**config.mk**
```make
export PLATFORM = asap7
export DESIGN_NAME = multicycle_processor_flat
export DESIGN_NICKNAME = d
export VERILOG_FILES = /design/src/rtl/multicycle_processor_if.sv /design/src/rtl/multicycle_processor.sv /design/src/flat_wrapper.sv
export SDC_FILE = /design/constraint.sdc
export NUM_CORES = 2
export LEC_CHECK = 0
export ABC_AREA = 1
export BUFFER_PORTS_ARGS = -buffer_cell BUFx2_ASAP7_75t_R
export CORE_ASPECT_RATIO = 0.8
export CORE_MARGIN = 1.5
export CORE_UTILIZATION = 62
export CORNER = TC
export CTS_BUF_LIST = BUFx4_ASAP7_75t_R
export DETAILED_ROUTE_END_ITERATION = 10
export GPL_ROUTABILITY_DRIVEN = 1
export PLACE_DENSITY = 0.81
export SYNTH_ARGS = -nofsm -noshare
export SYNTH_HDL_FRONTEND = slang
export SYNTH_SLANG_ARGS = --single-unit
```
**constraint.sdc**
```tcl
# times in ps, capacitances in fF
create_clock -name clock -period 610 [get_ports clock]
set_input_delay 61 -clock clock [delete_from_list [all_inputs] [get_ports clock]]
set_output_delay 61 -clock clock [all_outputs]
set_load 2 [all_outputs]
```
**src/rtl/multicycle_processor_if.sv**
```systemverilog
// Instruction-fetch bus and writeback observation port of the multicycle core.
//
// Fetch handshake (valid/ready semantics):
//   imem_req is the request valid and imem_ack is the ready/response strobe.
//   A fetch transfers on the rising edge where imem_req && imem_ack are both
//   high, and imem_rdata is taken on that edge. While imem_req is high without
//   imem_ack, imem_req and imem_addr stay stable. imem_ack is ignored whenever
//   imem_req is low.
`timescale 1ns/1ps
interface multicycle_processor_if #(
  parameter int XLEN = 32
);
  logic            imem_req;
  logic [XLEN-1:0] imem_addr;
  logic            imem_ack;
  logic [31:0]     imem_rdata;
  logic            zero;
  logic            wb_valid;
  logic [4:0]      wb_reg;
  logic [XLEN-1:0] wb_data;
  logic            illegal;
  logic [2:0]      state;     // debug view of the control FSM

  modport master (
    output imem_req, imem_addr, zero, wb_valid, wb_reg, wb_data, illegal, state,
    input  imem_ack, imem_rdata
  );

  modport slave (
    input  imem_req, imem_addr, zero, wb_valid, wb_reg, wb_data, illegal, state,
    output imem_ack, imem_rdata
  );
endinterface

```
**src/rtl/multicycle_processor.sv**
```systemverilog
// Multi-cycle RV32I-subset integer core: register-register and
// register-immediate ALU ops, IDLE/FETCH/DECODE/EXECUTE/WRITEBACK control.
`timescale 1ns/1ps
module multicycle_processor #(
  parameter int              XLEN     = 32,
  parameter int              NUM_REGS = 32,
  parameter logic [XLEN-1:0] PC_RESET = '0
) (
  input  logic                    clock,
  input  logic                    reset,
  multicycle_processor_if.master  bus
);

  localparam int        RW  = (NUM_REGS > 1) ? $clog2(NUM_REGS) : 1;
  localparam int        SHW = $clog2(XLEN);
  localparam logic [5:0] NR = 6'(NUM_REGS);

  typedef enum logic [2:0] {
    S_IDLE      = 3'd0,
    S_FETCH     = 3'd1,
    S_DECODE    = 3'd2,
    S_EXECUTE   = 3'd3,
    S_WRITEBACK = 3'd4
  } state_t;

  typedef enum logic [3:0] {
    OP_ADD, OP_SUB, OP_SLL, OP_SLT, OP_SLTU,
    OP_XOR, OP_SRL, OP_SRA, OP_OR, OP_AND
  } alu_op_t;

  state_t          state_q;
  logic [XLEN-1:0] pc_q;
  logic [31:0]     ir_q;
  logic [XLEN-1:0] a_q, b_q, imm_q, r_q;
  logic [XLEN-1:0] rf [NUM_REGS];

  logic            req_q;
  logic [XLEN-1:0] addr_q;
  logic            zero_q;
  logic            wb_valid_q;
  logic [4:0]      wb_reg_q;
  logic [XLEN-1:0] wb_data_q;
  logic            illegal_q;

  // Instruction fields
  logic [6:0] opcode, funct7, shift_f7;
  logic [4:0] rd, rs1, rs2;
  logic [2:0] funct3;

  assign opcode = ir_q[6:0];
  assign rd     = ir_q[11:7];
  assign funct3 = ir_q[14:12];
  assign rs1    = ir_q[19:15];
  assign rs2    = ir_q[24:20];
  assign funct7 = ir_q[31:25];
  // On RV64 the shift amount borrows IR[25], so only IR[31:26] encode the op.
  assign shift_f7 = (XLEN == 64) ? {ir_q[31:26], 1'b0} : ir_q[31:25];

  logic    is_r, is_i, f7_ok, regs_ok, legal;
  alu_op_t op;

  // Decode the latched instruction into an ALU op and a legality verdict.
  always_comb begin
    is_r  = (opcode == 7'h33);
    is_i  = (opcode == 7'h13);
    op    = OP_ADD;
    f7_ok = 1'b0;
    if (is_r) begin
      f7_ok = (funct7 == 7'h00);
      case (funct3)
        3'd0: begin op = funct7[5] ? OP_SUB : OP_ADD; f7_ok = (funct7 == 7'h00) || (funct7 == 7'h20); end
        3'd1: op = OP_SLL;
        3'd2: op = OP_SLT;
        3'd3: op = OP_SLTU;
        3'd4: op = OP_XOR;
        3'd5: begin op = funct7[5] ? OP_SRA : OP_SRL; f7_ok = (funct7 == 7'h00) || (funct7 == 7'h20); end
        3'd6: op = OP_OR;
        default: op = OP_AND;
      endcase
    end else if (is_i) begin
      f7_ok = 1'b1;
      case (funct3)
        3'd0: op = OP_ADD;
        3'd1: begin op = OP_SLL; f7_ok = (shift_f7 == 7'h00); end
        3'd2: op = OP_SLT;
        3'd3: op = OP_SLTU;
        3'd4: op = OP_XOR;
        3'd5: begin
          op    = ir_q[30] ? OP_SRA : OP_SRL;
          f7_ok = (shift_f7 == (ir_q[30] ? 7'h20 : 7'h00));
        end
        3'd6: op = OP_OR;
        default: op = OP_AND;
      endcase
    end
    regs_ok = ({1'b0, rd} < NR) && ({1'b0, rs1} < NR) && (!is_r || ({1'b0, rs2} < NR));
    legal   = (is_r || is_i) && f7_ok && regs_ok;
  end

  logic [XLEN-1:0] op2, alu;
  logic [SHW-1:0]  shamt;

  // ALU on the operand registers; second operand is B for R-type, imm for I-type.
  always_comb begin
    op2   = is_r ? b_q : imm_q;
    shamt = is_r ? b_q[SHW-1:0] : ir_q[20 +: SHW];
    case (op)
      OP_ADD:  alu = a_q + op2;
      OP_SUB:  alu = a_q - op2;
      OP_SLL:  alu = a_q << shamt;
      OP_SLT:  alu = {{(XLEN-1){1'b0}}, ($signed(a_q) < $signed(op2))};
      OP_SLTU: alu = {{(XLEN-1){1'b0}}, (a_q < op2)};
      OP_XOR:  alu = a_q ^ op2;
      OP_SRL:  alu = a_q >> shamt;
      OP_SRA:  alu = $signed(a_q) >>> shamt;
      OP_OR:   alu = a_q | op2;
      default: alu = a_q & op2;
    endcase
  end

  logic [XLEN-1:0] rd_a, rd_b, imm_ext;
  assign rd_a    = (rs1 == 5'd0) ? '0 : rf[rs1[RW-1:0]];
  assign rd_b    = (rs2 == 5'd0) ? '0 : rf[rs2[RW-1:0]];
  assign imm_ext = {{(XLEN-12){ir_q[31]}}, ir_q[31:20]};

  // Control FSM, datapath registers, register file and registered outputs.
  always_ff @(posedge clock or negedge reset) begin
    if (!reset) begin
      state_q    <= S_IDLE;
      pc_q       <= PC_RESET;
      ir_q       <= '0;
      a_q        <= '0;
      b_q        <= '0;
      imm_q      <= '0;
      r_q        <= '0;
      req_q      <= 1'b0;
      addr_q     <= PC_RESET;
      zero_q     <= 1'b0;
      wb_valid_q <= 1'b0;
      wb_reg_q   <= '0;
      wb_data_q  <= '0;
      illegal_q  <= 1'b0;
      for (int i = 0; i < NUM_REGS; i++) rf[i] <= '0;
    end else begin
      case (state_q)
        S_IDLE: begin
          state_q <= S_FETCH;
          req_q   <= 1'b1;
          addr_q  <= pc_q;
        end
        S_FETCH: begin
          if (bus.imem_ack) begin
            ir_q    <= bus.imem_rdata;
            req_q   <= 1'b0;
            state_q <= S_DECODE;
          end
        end
        S_DECODE: begin
          a_q     <= rd_a;
          b_q     <= rd_b;
          imm_q   <= imm_ext;
          state_q <= S_EXECUTE;
        end
        S_EXECUTE: begin
          // The commit pulses are set here so they are high exactly in WRITEBACK.
          if (legal) begin
            r_q        <= alu;
            zero_q     <= (alu == '0);
            wb_valid_q <= (rd != 5'd0);
            if (rd != 5'd0) begin
              wb_reg_q  <= rd;
              wb_data_q <= alu;
            end
          end else begin
            illegal_q <= 1'b1;
          end
          state_q <= S_WRITEBACK;
        end
        S_WRITEBACK: begin
          if (wb_valid_q) rf[rd[RW-1:0]] <= r_q;
          wb_valid_q <= 1'b0;
          illegal_q  <= 1'b0;
          pc_q       <= pc_q + XLEN'(4);
          addr_q     <= pc_q + XLEN'(4);
          req_q      <= 1'b1;
          state_q    <= S_FETCH;
        end
        default: state_q <= S_IDLE;
      endcase
    end
  end

  assign bus.imem_req  = req_q;
  assign bus.imem_addr = addr_q;
  assign bus.zero      = zero_q;
  assign bus.wb_valid  = wb_valid_q;
  assign bus.wb_reg    = wb_reg_q;
  assign bus.wb_data   = wb_data_q;
  assign bus.illegal   = illegal_q;
  assign bus.state     = state_q;

endmodule

```
**src/flat_wrapper.sv**
```systemverilog
// flat-port wrapper written by rule: the top's interface ports become plain ports
module multicycle_processor_flat 
#(
  parameter int              XLEN     = 32,
  parameter int              NUM_REGS = 32,
  parameter logic [XLEN-1:0] PC_RESET = '0
)
  (clock, reset, bus_imem_req, bus_imem_addr, bus_zero, bus_wb_valid, bus_wb_reg, bus_wb_data, bus_illegal, bus_state, bus_imem_ack, bus_imem_rdata);
  multicycle_processor_if #(.XLEN(XLEN)) bus_i ();
  input  logic clock;
  input  logic reset;
  output wire logic [$bits(bus_i.imem_req)-1:0] bus_imem_req;
  output wire logic [$bits(bus_i.imem_addr)-1:0] bus_imem_addr;
  output wire logic [$bits(bus_i.zero)-1:0] bus_zero;
  output wire logic [$bits(bus_i.wb_valid)-1:0] bus_wb_valid;
  output wire logic [$bits(bus_i.wb_reg)-1:0] bus_wb_reg;
  output wire logic [$bits(bus_i.wb_data)-1:0] bus_wb_data;
  output wire logic [$bits(bus_i.illegal)-1:0] bus_illegal;
  output wire logic [$bits(bus_i.state)-1:0] bus_state;
  input wire logic [$bits(bus_i.imem_ack)-1:0] bus_imem_ack;
  input wire logic [$bits(bus_i.imem_rdata)-1:0] bus_imem_rdata;
  assign bus_imem_req = bus_i.imem_req;
  assign bus_imem_addr = bus_i.imem_addr;
  assign bus_zero = bus_i.zero;
  assign bus_wb_valid = bus_i.wb_valid;
  assign bus_wb_reg = bus_i.wb_reg;
  assign bus_wb_data = bus_i.wb_data;
  assign bus_illegal = bus_i.illegal;
  assign bus_state = bus_i.state;
  assign bus_i.imem_ack = bus_imem_ack;
  assign bus_i.imem_rdata = bus_imem_rdata;
  multicycle_processor #(.XLEN(XLEN), .NUM_REGS(NUM_REGS), .PC_RESET(PC_RESET)) u_core (.clock(clock), .reset(reset), .bus(bus_i));
endmodule
```
After elaboration in Yosys (flattened, before gate mapping)
Cells that the tools add are included.

Bits in registers: 1272. Output and inout port bits: 76.

Add/sub/neg operators: 3. Shift-type cells: 3. Equality and inequality tests: 25. $lt $le $gt $ge: 6. Reductions and logical operators: 24. Bitwise logic cells: 6. Mux-type cells: 34.

Operator list (number): $bwmux W1024 (1); $bmux W32 S5 (2); $pmux W32 S9 (1); $mux W32 (8); $demux W32 S5 (1); $lt A32 B32 Y1 (2); $pmux W32 S2 (1); $pmux W4 S7 (2); $add A32 B3 Y32 const B (1); $add A32 B32 Y32 (1); $and A32 B32 Y32 (1); $logic_not A32 Y1 (1); $or A32 B32 Y32 (1); $shl A32 B5 Y32 (1); $shr A32 B5 Y32 (1); $sshr A32 B5 Y32 (1); $sub A32 B32 Y32 (1); $xor A32 B32 Y32 (1); $ge A6 B6 Y1 const B (3); $not A5 Y6 (3); $eq A4 B3 Y1 const B (4); $eq A7 B6 Y1 const B (2); $eq A3 B2 Y1 const B (4); $eq A3 B3 Y1 const B (4); 27 further kinds (53).

Logic depth before layout (Yosys ltp)
Word-level depth: 8. Mapped depth: 24. Depth with buffers taken out: 23.

Least setup slack after synthesis
No wires, ideal clock.

Kind: register to register. Start point: reg u_core.ir_q[4]. End point: reg u_core.zero_q, in the netlist u_core.bus.zero. Data arrival time: 529.1 ps. Path buffers: 1. Stages on the path, launching flop included: 25. Path slack: 54.8 ps. Clock period less this slack: 555.2 ps. Cell sequence: DFFASRHQNx1 -> INVx2 -> NAND3x2 -> NOR2x2 -> BUFx4f -> NAND2x1 -> NAND2x1 -> INVx1 -> FAx1 -> AOI21x1 -> OAI21x1 -> OAI21x1 -> NAND2x1 -> NAND2x1 -> INVx1 -> AOI21x1 -> NAND2x1 -> NAND2x1 -> OAI21x1 -> OAI21x1 -> NOR2x1 -> NAND2x1 -> NOR2x1 -> NAND3x1 -> OAI21x1.

Cells in the longest elaborated chain, start to end: 6.

RTL lines: start: declaration (RTL line multicycle_processor.sv:33) `logic [31:0] ir_q;`; start signal: assignment (RTL line multicycle_processor.sv:153) `ir_q <= bus.imem_rdata;`; branches (longest 6 deep; another with $sub A32 B32 Y32); end signal: assignment (RTL line multicycle_processor.sv:168) `zero_q <= (alu == '0);`; end: declaration (RTL line multicycle_processor.sv:39) `logic zero_q;`.

Several ways; the timed one is not identified. A chain may end at the register's enable or synchronous reset.

Worst setup path in the final report
Start point: reg u_core.ir_q[6]. End point: reg u_core.zero_q, in the netlist u_core.bus.zero.

The elaborated chain is that of the path after synthesis.

==> flow_metrics.tcl <==
set metrics [dict create \
    dr.pass1.iters 6 \
    path_max_fanout 28 \
    h-tree-depth 4 \
    peakVddDrop_mv 7.62 \
    timing_worst_setup_path_type "flip-flop to flip-flop" \
    synthArstFlopShare_pct 100 \
    max_freq_mhz 1640 \
    gp_congestion 0.758 \
    die_width_um 53.4 \
    io_buffers 108 \
    ys_seq_area_share_pct 38.1 \
    grt_use_total_pct 19.9 \
    violations "slew limit, setup timing" \
    grt_max_degree 184 \
    core-area_um2 2010 \
    rows 148 \
    pre_cts_ws_ps 2.80 \
    die_y_um 43.3 \
    path_clk_slew_ps 19 \
    setup_viol 1 \
    ys_ff_latch 1268 \
    wirelength_um 40000 \
    synth_top_area_cell "DFFASRHQNx1" \
    use_m4_pct 11.6 \
    fin_skew_ps 23.5 \
    synth_area_leaders "DFFASRHQNx1, AO21x1, NOR2x1" \
    worst_setup_path_start_kind "flip-flop" \
    setup_tns_ps -1.35 \
    end_kind "flip-flop" \
    cts_buffers 217 \
    ys_types 46 \
    num_vias 105799 \
    grt_pass1_wl_um 56900 \
    clk_path_buf_depth 4 \
    synth_top_area_share_pct 38.1 \
    ant_nets 0 \
    avgSynthCellArea_um2 0.129 \
    via_per_inst 9.09 \
    syn_to_final_growth_pct 8.37 \
    status "complete, but fails checks" \
    fillCellCount 10192 \
    cts_tree "built" \
    period_share_pct 100 \
    syn_inst 9791 \
    multi_input_area_um2 695 \
    clk_root_buffer_cell "BUFx4" \
    grt_overflow 0 \
    total_power_mw 11.4 \
    drive_gt1_share_pct 17.2 \
    top_usage_layer "M2" \
    io-pin-count 111 \
    yosys.cell_count.top_type "AO21x1" \
    worstPathArrival_ps 756 \
    hp-class "primary input to flip-flop" \
    wl_per_cell_um 3.43 \
    grt.m2_usage_pct 43.9 \
    max_slew_margin_pct -38.8 \
    required_ps 754 \
    hold_slack_ps 9.35 \
    drt_iter0_markers 3433 \
    yosysWarnings 1 \
    p_leak_nw 1020 \
    use_m3_pct 37.1 \
    die-area_um2 2320 \
    first_global_vias 90943 \
    synth_area_um2 1260 \
    final.min_clock_period_ps 611 \
    synthTopCellsByCount "AO21x1, NOR2x1, DFFASRHQNx1, BUFx2, NAND2x1" \
    drc 0 \
    start_util_pct 62.7 \
    place_hpwl_um 26100 \
    clk_latency_ps 166 \
    top_register "u_core.rf" \
    drv_cap 0 \
    synth-main-ff-cell "DFFASRHQNx1" \
    setup_ws_ps -1.35 \
    max_slew.worst_pin.slew_ps 444 \
    clock_sinks 1268 \
    utilization_pct 67.9 \
    nNetsFinal 11100 \
    drv_slew 89 \
    power_density_nw_per_um2 8300 \
    largest_reg_flops 1024 \
    finalHoldViolations 0 \
    antenna_cells 0 \
    regArea_um2 481 \
]
metal layers:
metal	routed length, um	vias to the layer above	part of all wire, %
M5	1920	154	4.8
M3	18000	13386	45
M2	10200	55659	26
M1	-	34911	-
M6	202	12	0.51
M4	9610	1677	24
M7	45	-	0.11
placed cells by master (no fill, tap or decap), drive strengths merged, types with 127 or more instances in the layout:
cell,n
AOI21,368
OAI21,397
AND3,132
AO221,232
AO21,2745
NAND3,127
OA21,530
BUF,976
TIEHI,1268
NOR2,1385
DFFASRHQN,1268
NAND2,717
INV,575
timing repair:
action | in CTS | in global routing
setup buffers | 6 | 49
pin swaps | 8 | 50
cloned | 0 | 0
setup endpoints to repair | 1 | 4
hold buffers | 156 | 2
gates resized for setup | 11 | 65
hold endpoints to repair | 548 | 2
metrics by stage:
| step | cell area, um^2 | cells |
|---|---|---|
| floorplan | 1320 | 11059 |
| global placement | 1310 | 11073 |
| detailed placement | 1310 | 11073 |
| CTS | 1360 | 11582 |
| global route | 1370 | 11637 |
| finish | 1370 | 11637 |
path summary, 6_finish.rpt:
check                              startpoint               to  slack (ps)  cells after the start
max                            u_core.ir_q[6]  u_core.bus.zero          -1                     21
min                        bus_imem_rdata[15]  u_core.ir_q[15]           9                      7
max in group asynchronous               reset   u_core.rf[808]         318                     10
min in group asynchronous               reset  u_core.ir_q[15]          15                      7
max reg2reg                    u_core.ir_q[6]  u_core.bus.zero          -1                     21
min reg2reg                   u_core.pc_q[22]  u_core.pc_q[24]          53                      2
worst max-delay path, cell delays in order (launching register included):
cell         delay, ps
DFFASRHQNx1         83
NAND3x2             33
BUFx16f             31
OAI21x1             20
BUFx10              35
NAND3x2             33
INVx1               18
AOI21x1             29
OAI21x1             24
INVx1               17
OAI21x1             22
INVx2               16
NAND2x1             16
NAND2x1             14
AND3x2              36
OAI21x1             18
NAND2x1             20
NOR2x1              15
NAND2x1             26
NOR2x1              26
NAND3x1             21
OAI21x1             12
power breakdown:
part | switching [mW] | internal, mW
clock network | 0.924 | 0.912
registers | 0.151 | 1.57
logic | 4.83 | 2.97
cell type report:
cell class / count / share of cell area, %
multi-input cells: 7102 / 50.8
flip-flops and latches: 1268 / 35.2
clock inverters: 37 / 0.161
inverters: 538 / 1.78
repair buffers: 666 / 4.75
tie cells: 1270 / 4.06
well taps: 446 / 0.951
clock buffers: 310 / 2.31
cell families (layout without fill, tap and decap cells):
group,Yosys count,count (layout),share of synthesized area [%]
AOI/OAI and AO/OA,4459,4459,34.9
xor gates and xnor gates,31,31,0.396
adders and majority gates,15,15,0.168
buffers and inverters,1419,1551,7.15
DFF,1268,1268,38.1
other,2,1270,0.00693
and+or+nand+nor,2597,2597,19.3
Note: power is estimated with default switching activity, not from simulation.
